File: src/rtl/ssd1306_pkg.sv
// Shared opcodes, decoder state and addressing-mode types for the SSD1306 SPI receiver.
package ssd1306_pkg;

    localparam logic [7:0] CMD_DISPLAY_OFF = 8'hAE;
    localparam logic [7:0] CMD_DISPLAY_ON  = 8'hAF;
    localparam logic [7:0] CMD_CONTRAST    = 8'h81;
    localparam logic [7:0] CMD_ADDR_MODE   = 8'h20;
    localparam logic [7:0] CMD_CHARGE_PUMP = 8'h8D;
    localparam logic [7:0] CMD_MUX_RATIO   = 8'hA8;
    localparam logic [7:0] CMD_DISP_OFFSET = 8'hD3;
    localparam logic [7:0] CMD_CLK_DIV     = 8'hD5;
    localparam logic [7:0] CMD_PRECHARGE   = 8'hD9;
    localparam logic [7:0] CMD_COM_PINS    = 8'hDA;
    localparam logic [7:0] CMD_VCOMH       = 8'hDB;
    localparam logic [7:0] CMD_COL_ADDR    = 8'h21;
    localparam logic [7:0] CMD_PAGE_ADDR   = 8'h22;

    typedef enum logic [1:0] {
        S_CMD    = 2'd0,
        S_PARAM1 = 2'd1,
        S_PARAM2 = 2'd2
    } dec_state_t;

    typedef enum logic [1:0] {
        MODE_HORIZ = 2'd0,
        MODE_VERT  = 2'd1,
        MODE_PAGE  = 2'd2
    } addr_mode_t;

    // Number of parameter bytes that follow a command opcode.
    function automatic logic [1:0] param_count(input logic [7:0] op);
        case (op)
            CMD_CONTRAST, CMD_ADDR_MODE, CMD_CHARGE_PUMP, CMD_MUX_RATIO,
            CMD_DISP_OFFSET, CMD_CLK_DIV, CMD_PRECHARGE, CMD_COM_PINS,
            CMD_VCOMH:                   param_count = 2'd1;
            CMD_COL_ADDR, CMD_PAGE_ADDR: param_count = 2'd2;
            default:                     param_count = 2'd0;
        endcase
    endfunction

endpackage

File: src/rtl/ssd1306_spi_receiver_if.sv
// OLED pin bundle plus framebuffer-write and status outputs of the SSD1306 receiver.
interface ssd1306_spi_receiver_if #(
    parameter int COLS  = 128,
    parameter int PAGES = 4
);
    localparam int CW = $clog2(COLS);
    localparam int PW = $clog2(PAGES);

    logic              oled_csn_in;
    logic              oled_dc_in;
    logic              oled_clk_in;
    logic              oled_mosi_in;
    logic [PW+CW-1:0]  fb_addr_out;
    logic [7:0]        fb_data_out;
    logic              fb_write_stb_out;
    logic              display_on_out;
    logic [7:0]        contrast_out;
    logic              frame_err_stb_out;

    modport master (
        output oled_csn_in, oled_dc_in, oled_clk_in, oled_mosi_in,
        input  fb_addr_out, fb_data_out, fb_write_stb_out,
        input  display_on_out, contrast_out, frame_err_stb_out
    );

    modport slave (
        input  oled_csn_in, oled_dc_in, oled_clk_in, oled_mosi_in,
        output fb_addr_out, fb_data_out, fb_write_stb_out,
        output display_on_out, contrast_out, frame_err_stb_out
    );
endinterface

File: src/rtl/ssd1306_spi_byte_rx.sv
// Pin synchronizers, SCK edge detect and byte assembly for the SSD1306 SPI link.
module ssd1306_spi_byte_rx #(
    parameter int SYNC_STAGES = 2
) (
    input  logic       clk,
    input  logic       resetn,
    input  logic       csn_pin,
    input  logic       dc_pin,
    input  logic       sck_pin,
    input  logic       mosi_pin,
    output logic       byte_valid,
    output logic [7:0] byte_data,
    output logic       byte_dc,
    output logic       frame_err
);
    logic [SYNC_STAGES-1:0] csn_sync, dc_sync, sck_sync, mosi_sync;
    logic       csn_s, dc_s, sck_s, mosi_s;
    logic       sck_prev, csn_prev, sck_rise;
    logic [6:0] shift;
    logic [2:0] bit_cnt;

    assign csn_s    = csn_sync[SYNC_STAGES-1];
    assign dc_s     = dc_sync[SYNC_STAGES-1];
    assign sck_s    = sck_sync[SYNC_STAGES-1];
    assign mosi_s   = mosi_sync[SYNC_STAGES-1];
    assign sck_rise = sck_s & ~sck_prev;

    always_ff @(posedge clk) begin
        if (!resetn) begin
            csn_sync  <= '1;
            dc_sync   <= '0;
            sck_sync  <= '0;
            mosi_sync <= '0;
        end else begin
            csn_sync  <= {csn_sync[SYNC_STAGES-2:0], csn_pin};
            dc_sync   <= {dc_sync[SYNC_STAGES-2:0], dc_pin};
            sck_sync  <= {sck_sync[SYNC_STAGES-2:0], sck_pin};
            mosi_sync <= {mosi_sync[SYNC_STAGES-2:0], mosi_pin};
        end
    end

    // The frame-error test sees the bit count from before the deselect clears it.
    always_ff @(posedge clk) begin
        if (!resetn) begin
            sck_prev   <= 1'b0;
            csn_prev   <= 1'b1;
            shift      <= '0;
            bit_cnt    <= '0;
            byte_valid <= 1'b0;
            byte_data  <= '0;
            byte_dc    <= 1'b0;
            frame_err  <= 1'b0;
        end else begin
            sck_prev   <= sck_s;
            csn_prev   <= csn_s;
            byte_valid <= 1'b0;
            frame_err  <= csn_s & ~csn_prev & (bit_cnt != 3'd0);
            if (csn_s) begin
                shift   <= '0;
                bit_cnt <= '0;
            end else if (sck_rise) begin
                shift   <= {shift[5:0], mosi_s};
                bit_cnt <= bit_cnt + 3'd1;
                if (bit_cnt == 3'd7) begin
                    byte_valid <= 1'b1;
                    byte_data  <= {shift, mosi_s};
                    byte_dc    <= dc_s;
                end
            end
        end
    end
endmodule

File: src/rtl/ssd1306_spi_receiver.sv
// SSD1306 command decoder and framebuffer write-address generator.
// Optional page addressing mode is enabled by defining SSD1306_RX_PAGE_MODE_EN.
module ssd1306_spi_receiver
    import ssd1306_pkg::*;
#(
    parameter int COLS        = 128,
    parameter int PAGES       = 4,
    parameter int SYNC_STAGES = 2
) (
    input  logic                   clk_in,
    input  logic                   resetn_in,
    ssd1306_spi_receiver_if.slave  oled
);
    localparam int CW = $clog2(COLS);
    localparam int PW = $clog2(PAGES);
`ifdef SSD1306_RX_PAGE_MODE_EN
    localparam addr_mode_t RESET_MODE = MODE_PAGE;
`else
    localparam addr_mode_t RESET_MODE = MODE_HORIZ;
`endif

    logic       byte_valid, byte_dc, frame_err;
    logic [7:0] byte_data;

    dec_state_t state, next_state;
    addr_mode_t mode_q, mode_d;
    logic [7:0] cmd_q, cmd_d, param_q, param_d, contrast_q, contrast_d, data_q, data_d;
    logic [CW-1:0] col_q, col_d, col_start_q, col_start_d, col_end_q, col_end_d;
    logic [PW-1:0] page_q, page_d, page_start_q, page_start_d, page_end_q, page_end_d;
    logic [PW+CW-1:0] addr_q, addr_d;
    logic disp_q, disp_d, stb_q, stb_d;

    ssd1306_spi_byte_rx #(.SYNC_STAGES(SYNC_STAGES)) u_byte_rx (
        .clk        (clk_in),
        .resetn     (resetn_in),
        .csn_pin    (oled.oled_csn_in),
        .dc_pin     (oled.oled_dc_in),
        .sck_pin    (oled.oled_clk_in),
        .mosi_pin   (oled.oled_mosi_in),
        .byte_valid (byte_valid),
        .byte_data  (byte_data),
        .byte_dc    (byte_dc),
        .frame_err  (frame_err)
    );

    always_ff @(posedge clk_in) begin
        if (!resetn_in) state <= S_CMD;
        else            state <= next_state;
    end

    // A data byte always returns the decoder to command state.
    always_comb begin
        next_state = state;
        if (byte_valid) begin
            if (byte_dc) begin
                next_state = S_CMD;
            end else begin
                case (state)
                    S_CMD:    next_state = (param_count(byte_data) != 2'd0) ? S_PARAM1 : S_CMD;
                    S_PARAM1: next_state = (param_count(cmd_q) == 2'd2) ? S_PARAM2 : S_CMD;
                    default:  next_state = S_CMD;
                endcase
            end
        end
    end

    // Address windows are committed only once both parameters have arrived.
    always_comb begin
`ifdef SSD1306_RX_PAGE_MODE_EN
        logic [7:0] col8;
        col8 = 8'(col_q);
`endif
        cmd_d = cmd_q;  param_d = param_q;  mode_d = mode_q;
        col_d = col_q;  col_start_d = col_start_q;  col_end_d = col_end_q;
        page_d = page_q;  page_start_d = page_start_q;  page_end_d = page_end_q;
        disp_d = disp_q;  contrast_d = contrast_q;
        addr_d = addr_q;  data_d = data_q;  stb_d = 1'b0;
        if (byte_valid && byte_dc) begin
            addr_d = {page_q, col_q};
            data_d = byte_data;
            stb_d  = 1'b1;
            if (mode_q == MODE_VERT) begin
                if (page_q == page_end_q) begin
                    page_d = page_start_q;
                    col_d  = (col_q == col_end_q) ? col_start_q : col_q + CW'(1);
                end else begin
                    page_d = page_q + PW'(1);
                end
`ifdef SSD1306_RX_PAGE_MODE_EN
            end else if (mode_q == MODE_PAGE) begin
                col_d = (col_q == CW'(COLS-1)) ? '0 : col_q + CW'(1);
`endif
            end else begin
                if (col_q == col_end_q) begin
                    col_d  = col_start_q;
                    page_d = (page_q == page_end_q) ? page_start_q : page_q + PW'(1);
                end else begin
                    col_d = col_q + CW'(1);
                end
            end
        end else if (byte_valid) begin
            case (state)
                S_CMD: begin
                    cmd_d = byte_data;
                    case (byte_data)
                        CMD_DISPLAY_OFF: disp_d = 1'b0;
                        CMD_DISPLAY_ON:  disp_d = 1'b1;
                        default: ;
                    endcase
`ifdef SSD1306_RX_PAGE_MODE_EN
                    if (byte_data[7:4] == 4'h0)     col_d  = CW'({col8[7:4], byte_data[3:0]});
                    if (byte_data[7:4] == 4'h1)     col_d  = CW'({byte_data[3:0], col8[3:0]});
                    if (byte_data[7:3] == 5'b10110) page_d = PW'(byte_data[2:0]);
`endif
                end
                S_PARAM1: begin
                    param_d = byte_data;
                    case (cmd_q)
                        CMD_CONTRAST: contrast_d = byte_data;
                        CMD_ADDR_MODE: begin
                            case (byte_data[1:0])
                                2'd0: mode_d = MODE_HORIZ;
                                2'd1: mode_d = MODE_VERT;
`ifdef SSD1306_RX_PAGE_MODE_EN
                                2'd2: mode_d = MODE_PAGE;
`endif
                                default: ;
                            endcase
                        end
                        default: ;
                    endcase
                end
                S_PARAM2: begin
                    case (cmd_q)
                        CMD_COL_ADDR: begin
                            col_start_d = CW'(param_q);
                            col_end_d   = CW'(byte_data);
                            col_d       = CW'(param_q);
                        end
                        CMD_PAGE_ADDR: begin
                            page_start_d = PW'(param_q);
                            page_end_d   = PW'(byte_data);
                            page_d       = PW'(param_q);
                        end
                        default: ;
                    endcase
                end
                default: ;
            endcase
        end
    end

    always_ff @(posedge clk_in) begin
        if (!resetn_in) begin
            cmd_q <= '0;  param_q <= '0;  mode_q <= RESET_MODE;
            col_q <= '0;  col_start_q <= '0;  col_end_q <= CW'(COLS-1);
            page_q <= '0;  page_start_q <= '0;  page_end_q <= PW'(PAGES-1);
            disp_q <= 1'b0;  contrast_q <= 8'h7F;
            addr_q <= '0;  data_q <= '0;  stb_q <= 1'b0;
        end else begin
            cmd_q <= cmd_d;  param_q <= param_d;  mode_q <= mode_d;
            col_q <= col_d;  col_start_q <= col_start_d;  col_end_q <= col_end_d;
            page_q <= page_d;  page_start_q <= page_start_d;  page_end_q <= page_end_d;
            disp_q <= disp_d;  contrast_q <= contrast_d;
            addr_q <= addr_d;  data_q <= data_d;  stb_q <= stb_d;
        end
    end

    assign oled.fb_addr_out       = addr_q;
    assign oled.fb_data_out       = data_q;
    assign oled.fb_write_stb_out  = stb_q;
    assign oled.display_on_out    = disp_q;
    assign oled.contrast_out      = contrast_q;
    assign oled.frame_err_stb_out = frame_err;
endmodule

File: src/flat_wrapper.sv
// flat-port wrapper written by rule: the top's interface ports become plain ports
module ssd1306_spi_receiver_flat import ssd1306_pkg::*;
#(
    parameter int COLS        = 128,
    parameter int PAGES       = 4,
    parameter int SYNC_STAGES = 2
)
  (clk_in, resetn_in, oled_oled_csn_in, oled_oled_dc_in, oled_oled_clk_in, oled_oled_mosi_in, oled_fb_addr_out, oled_fb_data_out, oled_fb_write_stb_out, oled_display_on_out, oled_contrast_out, oled_frame_err_stb_out);
  ssd1306_spi_receiver_if #(.COLS(COLS), .PAGES(PAGES)) oled_i ();
  input  logic clk_in;
  input  logic resetn_in;
  input wire logic [$bits(oled_i.oled_csn_in)-1:0] oled_oled_csn_in;
  input wire logic [$bits(oled_i.oled_dc_in)-1:0] oled_oled_dc_in;
  input wire logic [$bits(oled_i.oled_clk_in)-1:0] oled_oled_clk_in;
  input wire logic [$bits(oled_i.oled_mosi_in)-1:0] oled_oled_mosi_in;
  output wire logic [$bits(oled_i.fb_addr_out)-1:0] oled_fb_addr_out;
  output wire logic [$bits(oled_i.fb_data_out)-1:0] oled_fb_data_out;
  output wire logic [$bits(oled_i.fb_write_stb_out)-1:0] oled_fb_write_stb_out;
  output wire logic [$bits(oled_i.display_on_out)-1:0] oled_display_on_out;
  output wire logic [$bits(oled_i.contrast_out)-1:0] oled_contrast_out;
  output wire logic [$bits(oled_i.frame_err_stb_out)-1:0] oled_frame_err_stb_out;
  assign oled_i.oled_csn_in = oled_oled_csn_in;
  assign oled_i.oled_dc_in = oled_oled_dc_in;
  assign oled_i.oled_clk_in = oled_oled_clk_in;
  assign oled_i.oled_mosi_in = oled_oled_mosi_in;
  assign oled_fb_addr_out = oled_i.fb_addr_out;
  assign oled_fb_data_out = oled_i.fb_data_out;
  assign oled_fb_write_stb_out = oled_i.fb_write_stb_out;
  assign oled_display_on_out = oled_i.display_on_out;
  assign oled_contrast_out = oled_i.contrast_out;
  assign oled_frame_err_stb_out = oled_i.frame_err_stb_out;
  ssd1306_spi_receiver #(.COLS(COLS), .PAGES(PAGES), .SYNC_STAGES(SYNC_STAGES)) u_core (.clk_in(clk_in), .resetn_in(resetn_in), .oled(oled_i));
endmodule
File: config.mk
export PLATFORM = ihp-sg13g2
export DESIGN_NAME = ssd1306_spi_receiver_flat
export DESIGN_NICKNAME = d
export VERILOG_FILES = /design/src/rtl/ssd1306_pkg.sv /design/src/rtl/ssd1306_spi_receiver_if.sv /design/src/rtl/ssd1306_spi_byte_rx.sv /design/src/rtl/ssd1306_spi_receiver.sv /design/src/flat_wrapper.sv
export SDC_FILE = /design/constraint.sdc
export NUM_CORES = 1
export LEC_CHECK = 0
export ABC_AREA = 0
export BUFFER_PORTS_ARGS = -buffer_cell sg13g2_buf_2
export CORE_ASPECT_RATIO = 1.75
export CORE_MARGIN = 17
export CORE_UTILIZATION = 35
export CTS_CLUSTER_SIZE = 5
export DETAILED_ROUTE_END_ITERATION = 7
export GPL_ROUTABILITY_DRIVEN = 0
export PLACE_DENSITY = 0.63
export SLEW_MARGIN = 20
export SYNTH_ARGS = -nofsm -noshare
export SYNTH_HDL_FRONTEND = slang
export SYNTH_HIERARCHICAL = 1
export SYNTH_SLANG_ARGS = --single-unit
File: constraint.sdc
create_clock -name clk_in -period 1.4 [get_ports clk_in]
set_input_delay 0.28 -clock clk_in [delete_from_list [all_inputs] [get_ports clk_in]]
set_output_delay 0.28 -clock clk_in [all_outputs]
set_load 0.005 [all_outputs]
# Word-level counts from Yosys, hierarchy flattened
# Cells that the tools add are included.
[totals]
register_bits = 104
out_inout_bits = 28
in_bits = 6
wordCells = 130
[op_classes]
n_reduce_logical = 27
muxes = 30
eq_ne = 34
bitwise = 9
n_addsub = 3
[op_table]
columns = ["op", "count"]
rows = [
  ["$eq A8 B8 Y1 const B", 18],
  ["$mux W7", 7],
  ["$eq A8 B6 Y1 const B", 6],
  ["$mux W2", 15],
  ["$reduce_and A4 Y1", 6],
  ["$reduce_or A9 Y1", 2],
  ["$pmux W2 S2", 4],
  ["$reduce_bool A2 Y1", 7],
  ["$reduce_and A3 Y1", 3],
  ["$add A7 B1 Y7 const B", 1],
  ["$eq A7 B7 Y1", 1],
  ["$eq A2 B1 Y1 const B", 3],
  ["$ne A3 B3 Y1 const B", 2],
  ["$not A1 Y1", 6],
  ["$reduce_or A2 Y1", 3],
  ["$reduce_and A5 Y1", 1],
  ["$eq A2 B2 Y1 const B", 2],
  ["$logic_not A2 Y1", 2],
  ["$add A3 B1 Y3 const B", 1],
  ["$and A1 B1 Y1", 3],
  ["$eq A3 B3 Y1 const B", 1],
  ["$mux W1", 3],
  ["$reduce_bool A3 Y1", 1],
  ["$reduce_or A3 Y1", 1],
  ["other kinds (4)", 4],
]

# Longest topological paths before layout
# Gate-level depths: netlist of run 1.
[logic_depth]
word_depth = 10
mapped_depth = 8
depth_no_buf = 5

# Cells and area by module
# Netlist of run 1, hierarchy kept.
[by_module_without_submodules]
columns = ["module", "area_each_um2", "cells_per_inst", "n_inst", "seq_area_each_um2"]
rows = [
  ["ssd1306_spi_receiver", 6792.9, 419, 1, 3527.2],
  ["ssd1306_spi_byte_rx", 2351.5, 113, 1, 1518.7],
]

# Least setup slack after synthesis of run 1
# OpenSTA, ideal clock, no wires.
[synth_timing]
path_kind = "flip-flop to flip-flop"
start = "reg u_core.col_q[2]"
end = "reg u_core.col_q[6]"
stages_incl_launch_ff = 7
t_arrival_ns = 1.036
path_slack_ns = 0.226
setup_ns = 0.138
n_path_buf = 1
t_required_ns = 1.262
period_less_slack_ns = 1.174
cell_sequence = "dfrbpq_1 xor2_1 nor4_1 and2_1 buf_4 mux2_1 a221oi_1"
[synth_via]
elab_chain_len = 5
word_cells_on_any_way = 6
classes_between = "add/sub: 1; eq/ne: 1; mux: 4"
[synth_lines]
columns = ["item", "line", "rtl"]
rows = [
  ["start: declaration", "ssd1306_spi_receiver.sv:28", "logic [CW-1:0] col_q, col_d, col_start_q, col_start_d, col_end_q, col_end_d;"],
  ["start signal: assignment", "ssd1306_spi_receiver.sv:162", "col_q <= col_d; col_start_q <= col_start_d; col_end_q <= col_end_d;"],
  ["$add A7 B1 Y7 / $eq A7 B7 Y1 (equally long branches)", "ssd1306_spi_receiver.sv:85, ssd1306_spi_receiver.sv:98, ssd1306_spi_receiver.sv:94", ""],
  ["$mux W7 (*)", "ssd1306_spi_receiver.sv:85, ssd1306_spi_receiver.sv:94", ""],
  ["$mux W7", "ssd1306_spi_receiver.sv:83", "if (page_q == page_end_q) begin"],
  ["$mux W7 (*)", "ssd1306_spi_receiver.sv:82", "if (mode_q == MODE_VERT) begin"],
  ["$mux W7 (*)", "ssd1306_spi_receiver.sv:78", "if (byte_valid && byte_dc) begin"],
]
# Every way passes the cells marked *; elsewhere a longest branch is shown, timed or not. The select of a mux whose other input is x is not followed.
# A chain may end at the register's enable or synchronous reset.

# Worst setup path in the final report of run 1
[layout_timing]
start = "reg u_core.page_q[0]"
end = "reg u_core.col_q[2]"
[layout_via]
elab_chain_len = 3
[layout_lines]
columns = ["item", "line", "rtl"]
rows = [
  ["start: declaration", "ssd1306_spi_receiver.sv:29", "logic [PW-1:0] page_q, page_d, page_start_q, page_start_d, page_end_q, page_end_d;"],
  ["start signal: assignment", "ssd1306_spi_receiver.sv:163", "page_q <= page_d; page_start_q <= page_start_d; page_end_q <= page_end_d;"],
  ["$eq A2 B2 Y1", "ssd1306_spi_receiver.sv:83", ""],
  ["$ne A3 B3 Y1 (no source line)", "-", ""],
  ["$reduce_and A4 Y1 (no source line)", "-", ""],
]
# No other way between the ends.

==> metrics.cfg, run 1 <==
[yosys]
ys_ff_latch=103
yosysWarnings=5
synth_area_mm2=0.00914
ys_top_cells_by_area=dfrbpq_1 (55%), nand2_1 (10%), a21oi_1 (5.6%), mux2_1 (4.0%), and2_1 (3.6%)
synthXorXnorAreaFrac_pct=3.02
synth_compound_area_share_pct=9.26
synth.area.mux_share_pct=3.97
netlist_top_cells_count=nand2_1 (128), dfrbpq_1 (103), a21oi_1 (56)
yosysSeqAreaShare_pct=55.2
synth.most_common_cell=nand2_1
avgSynthCellArea_um2=17.2
synthSimpleGateAreaFrac_pct=23.5
yosysTopAreaCellShare_pct=55.2
synth_ff_type=dfrbpq_1
synth_comb_area_leader=simple AND/OR/NAND/NOR gates
synthCells=532
synth_top_cell_by_area=dfrbpq_1
yosysUniqueCellTypes=31

[finish]
num_antenna_cells=0
syn_to_final_growth_pct=20.9
drive_gt1_share_pct=9.37
nets=714
final_cells=715

[die]
start_util_pct=35.6
core_mm2=0.0257
ios=34
taps=0
die_area_mm2=0.0387
core.rowCount=56
dieWidth_um=156
die_h_um=248

[pwr]
p_switching_w=0.000960
intPower_w=0.00567
vdd_drop_max_mv=19.4
clkPwrFrac_pct=39.5
p_comb_share_pct=1.3
sw_frac_of_total_pct=14.5
p_leak_nw=963
pwr-share-seq_pct=59.2
power.density_mw_per_mm2=600

[run_status]
violations=fanout limit
status=finished, violations left

[sta]
fin_skew_ns=0.00621
fmax_ghz=0.772
period_needed_ns=1.30
worstMarginPinSlew_ns=0.369
drv_fanout=1
fin_crit_sh_pct=92.5
slew_headroom_pct=85.3
setup_violations=0
finalSetupTns_ns=0
rsz0062_at_grt=false
slew_viol_final=0
hold_viol=0

[drt]
viasPerCell=5.55
drtPass1Iterations=4
final_antenna_net_count=0
wl_metal3_um=5450
routed_wl_um=16400
wl_metal2_um=9960
initialDrtViolationCount=217
num_vias=3967
metal4_length_um=945
highest_layer=Metal4
wire_per_inst_um=22.9
drc_errors=0

[clock_network]
cts.clk_slew.worst_paths_ns=0.03
clock_sinks=103
cts_made_buffers=17
h-tree-depth=4
clock-root-buffer=buf_8
insertion_delay_ns=0.30
cts_tree=done
clockBufferDepth=2
ctsHoldBuffers=0

[place]
placed_cells=689
post-dp-hpwl_um=12800
port_buffers=33

[worst_setup_path]
crit_slowest_cell=a22oi_1
path_class=flop to flop
crit_fanout=8
path_cells=xor2_1 > o21ai_1 > a22oi_1 > buf_8 > a21oi_2 > a221oi_1
slowest_delay_ns=0.25
cp.arrival_ns=1.45
cp_data_required_time_ns=1.55
crit_family=compound AO/OA/AOI/OAI gates
cp-end-kind=flop
critPathBufInv=1
start_kind=flop

[global_route]
grt.total_usage_pct=5.93
grt_first_pass_wirelength_um=25900
antenna_found_initial=0
grt_max_degree=17
grt_pass1_vias=3875
overflow=0

[flow_run]
max-cap-violations=0

[min_path]
min_path_type=primary input to flop

==> cells by family after synthesis <==
kind of cell	Yosys count
xor gates and xnor gates	19
AOI/OAI and AO/OA	84
buffers and inverters	49
and+or+nand+nor	255
other	2
DFF	103
muxes	20
==> through the flow <==
| step | instance area [um2] | setup slack (ns) | power [W] | utilization, % | hold WS [ns] |
|---|---|---|---|---|---|
| finish | 11100 | 0.105 | 0.00663 | 43.0 | 0.138 |
| global route | 11100 | 0.00113 | 0.00680 | 43.0 | 0.111 |
| detailed placement | 10300 | 0.0928 | 0.00404 | 39.9 | 0.248 |
| CTS | 11100 | 0.0784 | 0.00669 | 43.0 | 0.120 |
| floorplan | 9880 | 0.226 | 0.00402 | - | 0.222 |
| global placement | 10300 | 0.149 | 0.00404 | 39.9 | 0.239 |
==> layout by cell type (no fill, tap or decap), types with 13 or more instances in the layout <==
cell and count:
and2_1 35, buf_1 52, inv_1 22, xor2_1 13, dfrbpq_1 103, tiehi 103
nand2b_1 25, mux2_1 20, a21oi_1 56, nand3_1 20, buf_16 16, buf_2 39
nand2_1 128
==> layout make-up <==
type                    count  area [um2]
multi-input cells         378        3640
clock inverters             9        49.0
tie cells                 103         748
inverters                  13        70.8
repair buffers             92         755
fillers                  1584       14700
flip-flops and latches    103        5050
clock buffers              17         749
==> worst register-to-register path: stages (launching register included) <==
cell and delay [ns]:
dfrbpq_1 0.19, xor2_1 0.20, o21ai_1 0.15, a22oi_1 0.25
buf_8 0.16, a21oi_2 0.04, a221oi_1 0.15
==> power by group through the flow <==
stage / logic [W] / clock network, W / registers, W
3_5_place_dp: 0.0000838 / 0 / 0.00396
4_1_cts: 0.0000838 / 0.00268 / 0.00392
2_1_floorplan: 0.0000602 / 0 / 0.00396
3_3_place_gp: 0.0000833 / 0 / 0.00396
6_report: 0.0000875 / 0.00262 / 0.00392
5_1_grt: 0.000102 / 0.00278 / 0.00392
==> sequential cells by signal, summed over array words and instances (netlist names), 2 cells and up <==
name / flops
u_core/oled.fb_addr_out: 9
u_core/cmd_q: 8
u_core/oled.contrast_out: 8
u_core/oled.fb_data_out: 8
u_core/u_byte_rx/byte_data: 8
u_core/col_end_q: 7
u_core/col_q: 7
u_core/col_start_q: 7
u_core/param_q: 7
u_core/u_byte_rx/shift: 7
u_core/u_byte_rx/bit_cnt: 3
u_core/page_end_q: 2
u_core/page_q: 2
u_core/page_start_q: 2
u_core/state: 2
u_core/u_byte_rx/csn_sync: 2
u_core/u_byte_rx/dc_sync: 2
u_core/u_byte_rx/mosi_sync: 2
u_core/u_byte_rx/sck_sync: 2
==> path summary, 6_finish.rpt <==
path	depth (start not counted)	endpoint	from	slack (ns)
setup reg to reg	6	u_core/col_q[2]	u_core/page_q[0]	0.10
hold reg to reg	1	u_core/u_byte_rx/frame_err	u_core/u_byte_rx/csn_prev	0.25
setup / recovery	6	u_core/col_q[2]	u_core/page_q[0]	0.10
hold / removal	2	u_core/u_byte_rx/sck_sync[0]	oled_oled_clk_in	0.14
==> metal layers <==
| layer | GRT usage, % | vias up |
|---|---|---|
| Metal1 | - | 2107 |
| Metal2 | 17.3 | 1746 |
| Metal3 | 7.14 | 114 |
| Metal4 | 0.286 | 0 |
| Metal5 | 0 | - |
==> repair_timing <==
action	in CTS	in global routing
resized for setup	0	1
endpoints found under the setup margin	0	2
setup buffers	0	0
Power figures use the tool's default switching activity.
==> run 2, diff against run 1 <==
Settings changed: CAP_MARGIN set to 20, CELL_PAD_IN_SITES_DETAIL_PLACEMENT set to 0, CELL_PAD_IN_SITES_GLOBAL_PLACEMENT set to 1, CORE_ASPECT_RATIO 1.75 to 0.8, PLACE_DENSITY 0.63 to 0.72.
==> run 2 against run 1 <==
  * The run still ends with fanout limit unresolved
  * Largest power group unchanged
  * Critical endpoint unchanged
  * Flip-flop and latch count unchanged
  * Largest cell class unchanged
  * First-iteration DRC count fell by 35%
  * Sequential share of layout area is essentially flat
  * Cell area about the same
  * Register-to-register slack gained 0.03 ns
  * Sequential power hardly changed
  * Wire length hardly changed
==> metrics.cfg, run 2 (synthesized netlist as in run 1, its figures left out) <==
[sta]
worstMarginPinSlew_ns=0.365  ; was 0.369 ns
fmax_ghz=0.792  ; was 0.772 GHz
fin_crit_sh_pct=90.2  ; was 92.5%
hold_viol=0  ; unchanged
fin_skew_ns=0.0200  ; was 0.00621 ns
slew_headroom_pct=85.4  ; was 85.3%
drv_fanout=1  ; unchanged
slew_viol_final=0  ; unchanged
period_needed_ns=1.26  ; was 1.30 ns
rsz0062_at_grt=true  ; was false
setup_violations=0  ; unchanged
whs_ns=0.117  ; was 0.138 ns

[die]
die_area_mm2=0.0383  ; was 0.0387 mm2
core_mm2=0.0252  ; was 0.0257 mm2
dieWidth_um=215  ; was 156 um
taps=0  ; unchanged
start_util_pct=36.3  ; was 35.6%
ios=34  ; unchanged
die_h_um=179  ; was 248 um
core.rowCount=37  ; was 56

[place]
port_buffers=33  ; unchanged
post-dp-hpwl_um=12400  ; was 12800 um
placed_cells=687  ; was 689

[finish]
layout_common_cells=nand2_1 (128), dfrbpq_1 (103), tiehi (103), a21oi_1 (56), buf_1 (48)  ; was nand2_1 (128), dfrbpq_1 (103), tiehi (103), a21oi_1 (56), buf_1 (52)
nets=712  ; was 714
drive_gt1_share_pct=10.1  ; was 9.37%
final_cells=713  ; was 715
syn_to_final_growth_pct=20.8  ; was 20.9%
final_common_cell=nand2_1  ; unchanged
final_core_utilization_pct=43.9  ; was 43.0%
num_antenna_cells=0  ; unchanged
n_fill_cell=1543  ; was 1584
largest_reg_flops=9  ; unchanged

[drt]
drc_errors=0  ; unchanged
wire_per_inst_um=23.0  ; was 22.9 um
viasPerCell=5.35  ; was 5.55
initialDrtViolationCount=141  ; was 217
drtPass1Iterations=4  ; unchanged
final_antenna_net_count=0  ; unchanged
num_vias=3818  ; was 3967
routed_wl_um=16400  ; about the same

[flow_run]
max-cap-violations=0  ; unchanged

[worst_setup_path]
path_class=flop to flop  ; unchanged
start_kind=flop  ; unchanged
cp-end-kind=flop  ; unchanged
cp.arrival_ns=1.42  ; was 1.45 ns
cp_data_required_time_ns=1.56  ; was 1.55 ns
crit_fanout=5  ; was 8

[clock_network]
cts.clk_slew.worst_paths_ns=0.03  ; about the same
clock-root-buffer=buf_8  ; unchanged
cts_tree=done  ; unchanged
cts_setup_buffers=0  ; unchanged
clockBufferDepth=2  ; unchanged
h-tree-depth=4  ; unchanged
insertion_delay_ns=0.31  ; was 0.30 ns
cts_made_buffers=17  ; unchanged
ctsHoldBuffers=0  ; unchanged
clock_sinks=103  ; unchanged

[run_status]
status=finished, violations left  ; unchanged
violations=fanout limit  ; unchanged

[pwr]
p_leak_nw=929  ; was 963 nW
power.density_mw_per_mm2=599  ; was 600 mW/mm2
vdd_drop_max_mv=13.1  ; was 19.4 mV

[global_route]
antenna_found_initial=0  ; unchanged
grt_max_degree=17  ; unchanged
overflow=0  ; unchanged
grt_first_pass_wirelength_um=26400  ; was 25900 um
grt.total_usage_pct=6.08  ; was 5.93%
grt_pass1_vias=4135  ; was 3875

[min_path]
min_path_type=primary input to flop  ; unchanged

==> run 2: cell types whose count changed in the layout (fill, tap and decap cells not counted) <==
cell and change:
buf_4 +1, and3_2 +1, and2_2 +1, and3_1 -1, buf_2 +2, nor4_1 -1, buf_1 -4, buf_8 -1
nor4_2 +1, and2_1 -1
==> run 2: worst paths after layout <==
check	startpoint	end	slack, ns	cells after the start
worst min-delay path	oled_oled_dc_in	u_core/u_byte_rx/dc_sync[0]	0.12	2
worst max-delay path	u_core/page_end_q[0]	u_core/col_q[2]	0.14	6
worst max register to register	u_core/page_end_q[0]	u_core/col_q[2]	0.14	6
worst min register to register	u_core/u_byte_rx/csn_prev	u_core/u_byte_rx/frame_err	0.24	1
==> run 2: final cells by class <==
type | count | area (um2) | share of cell area [%]
clock inverter | 9 | 49.0 | 0.443
timing repair buffer | 90 | 735 | 6.65
multi-input combinational | 378 | 3650 | 33.0
clock buffer | 17 | 749 | 6.78
tie | 103 | 748 | 6.77
sequential | 103 | 5050 | 45.7
inverter | 13 | 70.8 | 0.640
==> run 2: per-layer routing <==
metal   routed length, um  global-route usage (%)  vias to the layer above
Metal1                  -                       -                     2096
Metal2               8490                    14.1                     1707
Metal3               7820                    10.5                       15
Metal4                 61                       0                        0
Metal5                  0                       0                        -
==> run 2: worst max-delay path: stages, from the launching register on <==
cell and delay, ns:
dfrbpq_1 0.19, xor2_1 0.18, o21ai_1 0.17, a22oi_1 0.18, buf_1 0.18, a21oi_2 0.06
a221oi_1 0.15
==> run 2: repair_timing <==
action	in CTS	in global routing
gates resized for setup	0	6
setup endpoints to repair	0	13
hold endpoints to repair	0	0
==> run 2: power breakdown <==
part | switching [W] | internal (W)
registers | 0.00000290 | 0.00392
logic | 0.0000688 | 0.0000193
clock network | 0.000872 | 0.00173
total | 0.000944 | 0.00567
==> run 2: through the flow <==
step	instance area, um2	TNS (ns)	worst slack, ns	total power, W
after CTS	11000	0	0.0365	0.00668
after detailed placement	10200	0	0.0566	0.00404
after global placement	10200	0	0.134	0.00404
after global routing	11000	-0.0245	-0.0245	0.00682
after floorplan	9880	0	0.226	0.00402
final	11000	0	0.137	0.00662
==> run 3, diff against run 2 <==
Settings changed: REMOVE_ABC_BUFFERS set to 1.
==> run 3 against run 2 <==
  * The flow still finishes with violations (fanout limit)
  * Critical path depth fell by 1
  * Cell area hardly changed
  * Via count up 0.10%
  * Wire length shrank 3.2%
  * Final cell count stayed put
  * Combinational power is 0.5% higher
  * Register-to-register slack worse by 0.04 ns
  * Utilization hardly changed
  * Clock skew rose by 0.010 ns
  * Clock-buffer cell count did not move
  * Global-route usage shrank 0.22 points
  * Critical endpoint is now u_core/col_q[6]
  * Highest routed layer unchanged
==> metrics.cfg, run 3 (synthesized netlist as in run 1, its figures left out) <==
[finish]
drive_gt1_share_pct=9.40  ; was 10.1%
syn_to_final_growth_pct=20.7  ; was 20.8%
n_fill_cell=1552  ; was 1543
nets=712  ; unchanged
seq_area_mm2=0.00505  ; unchanged
finish.instance_area_mm2=0.0110  ; about the same
layout_common_cells=nand2_1 (128), dfrbpq_1 (103), tiehi (103), a21oi_1 (56), buf_1 (50)  ; was nand2_1 (128), dfrbpq_1 (103), tiehi (103), a21oi_1 (56), buf_1 (48)
final_common_cell=nand2_1  ; unchanged
multiInputGateArea_mm2=0.00364  ; was 0.00365 mm2
num_antenna_cells=0  ; unchanged
largest_reg_flops=9  ; unchanged
final_cells=713  ; unchanged

[pwr]
power_w=0.00662  ; about the same
power.density_mw_per_mm2=600  ; was 599 mW/mm2
vdd_drop_max_mv=15.3  ; was 13.1 mV
p_leak_nw=926  ; was 929 nW

[sta]
hold_viol=0  ; unchanged
rsz0062_at_grt=false  ; was true
finalSetupTns_ns=0  ; unchanged
slew_headroom_pct=89.8  ; was 85.4%
drv_fanout=1  ; unchanged
setup_slack_ns=0.0949  ; was 0.137 ns
fmax_ghz=0.766  ; was 0.792 GHz
setup_violations=0  ; unchanged
fin_crit_sh_pct=93.2  ; was 90.2%
slew_viol_final=0  ; unchanged
worstMarginPinSlew_ns=0.255  ; was 0.365 ns
period_needed_ns=1.31  ; was 1.26 ns
fin_skew_ns=0.0303  ; was 0.0200 ns

[global_route]
grt_use_metal2_pct=13.5  ; was 14.1%
grt_first_pass_wirelength_um=25800  ; was 26400 um
grt.total_usage_pct=5.86  ; was 6.08%
metal3_usage_pct=10.3  ; was 10.5%
grt_max_degree=17  ; unchanged
grt_busiest_layer=Metal2  ; unchanged
grt_pass1_vias=4096  ; was 4135
overflow=0  ; unchanged
grt_use_metal4_pct=0  ; unchanged
antenna_found_initial=0  ; unchanged

[clock_network]
ctsHoldBuffers=0  ; unchanged
clockBufferDepth=2  ; unchanged
clock_sinks=103  ; unchanged
cts.clk_slew.worst_paths_ns=0.03  ; about the same
cts_made_buffers=17  ; unchanged
cts_tree=done  ; unchanged
insertion_delay_ns=0.32  ; was 0.31 ns
h-tree-depth=4  ; unchanged
clock-root-buffer=buf_8  ; unchanged

[flow_run]
max-cap-violations=0  ; unchanged

[worst_setup_path]
rr_worst_depth=5  ; was 6
path_class=flop to flop  ; unchanged
rrSetupSlack_ns=0.09  ; was 0.14 ns
critPathBufInv=0  ; was 1
reg2reg_to=u_core/col_q[6]  ; was u_core/col_q[2]
start_kind=flop  ; unchanged
worst_r2r_startpoint=u_core/col_q[6]  ; was u_core/page_end_q[0]
cp-end-kind=flop  ; unchanged
cp.arrival_ns=1.48  ; was 1.42 ns
crit_family=simple AND/OR/NAND/NOR gates  ; was compound AO/OA/AOI/OAI gates
crit_slowest_cell=nor4_1  ; was dfrbpq_1
crit_fanout=7  ; was 5
slowest_delay_ns=0.24  ; was 0.19 ns
cp_data_required_time_ns=1.57  ; was 1.56 ns
path_cells=xor2_1 > nor4_1 > and2_2 > mux2_1 > a221oi_1  ; was xor2_1 > o21ai_1 > a22oi_1 > buf_1 > a21oi_2 > a221oi_1

[die]
die_area_mm2=0.0383  ; unchanged
dieWidth_um=215  ; unchanged
core_mm2=0.0252  ; unchanged
start_util_pct=36.3  ; unchanged
taps=0  ; unchanged
die_h_um=179  ; unchanged
ios=34  ; unchanged
core.rowCount=37  ; unchanged

[drt]
drc_errors=0  ; unchanged
initialDrtViolationCount=101  ; was 141
viasPerCell=5.36  ; was 5.35
final_antenna_net_count=0  ; unchanged
routed_wl_um=15800  ; was 16400 um
drtPass1Iterations=4  ; unchanged
num_vias=3822  ; was 3818
wire_per_inst_um=22.2  ; was 23.0 um

[min_path]
min_from=oled_oled_dc_in  ; unchanged
hold_depth=2  ; unchanged
whs_endpoint=u_core/u_byte_rx/dc_sync[0]  ; unchanged
min_path_type=primary input to flop  ; unchanged

[run_status]
violations=fanout limit  ; unchanged
status=finished, violations left  ; unchanged

[place]
place_ws_ns=0.0584  ; was 0.0566 ns
placed_cells=687  ; unchanged
post-dp-hpwl_um=12100  ; was 12400 um
place_area_mm2=0.0102  ; about the same
port_buffers=33  ; unchanged

## run 3: how the worst max path moves through the flow
stage                                         from          endpoint  cells past startpoint
final                              u_core/col_q[6]   u_core/col_q[6]                      5
after global routing               u_core/col_q[6]   u_core/col_q[4]                      5
after CTS                          u_core/col_q[6]   u_core/col_q[2]                      5
after detailed placement           u_core/col_q[2]   u_core/col_q[6]                      5
after global placement             u_core/col_q[2]   u_core/col_q[2]                      5
after floorplan           u_core/u_byte_rx/byte_dc  u_core/page_q[1]                      5
## run 3: cell type report
cell class | count | area share [%]
multi-input cells | 378 | 32.9
clock buffers | 17 | 6.79
flip-flops and latches | 103 | 45.7
clock inverters | 9 | 0.444
repair buffers | 90 | 6.71
tie cells | 103 | 6.77
inverters | 13 | 0.641
## run 3: routing by layer
metal | wire length (um) | part of all wire [%] | up-vias
Metal1 | - | - | 2105
Metal2 | 8040 | 51 | 1678
Metal3 | 7610 | 48 | 39
Metal4 | 195 | 1.2 | 0
Metal5 | 0 | 0 | -
## run 3: power breakdown
group,internal [W],switching [W]
clock network,0.00173,0.000880
registers,0.00392,0.00000304
logic,0.0000203,0.0000682
total,0.00567,0.000952
## run 3: per-stage QoR
| step | utilization (%) | hold slack (ns) |
|---|---|---|
| 4_1_cts | 43.8 | 0.121 |
| 3_5_place_dp | 40.7 | 0.243 |
| 2_1_floorplan | - | 0.221 |
| 6_report | 43.9 | 0.133 |
| 3_3_place_gp | 40.7 | 0.227 |
| 5_1_grt | 43.9 | 0.116 |
## run 3: what timing repair did
item / in CTS / in global routing
resized for setup: 0 / 1
setup endpoints to repair: 0 / 6
endpoints found under the hold margin: 0 / 0
setup buffers: 0 / 0
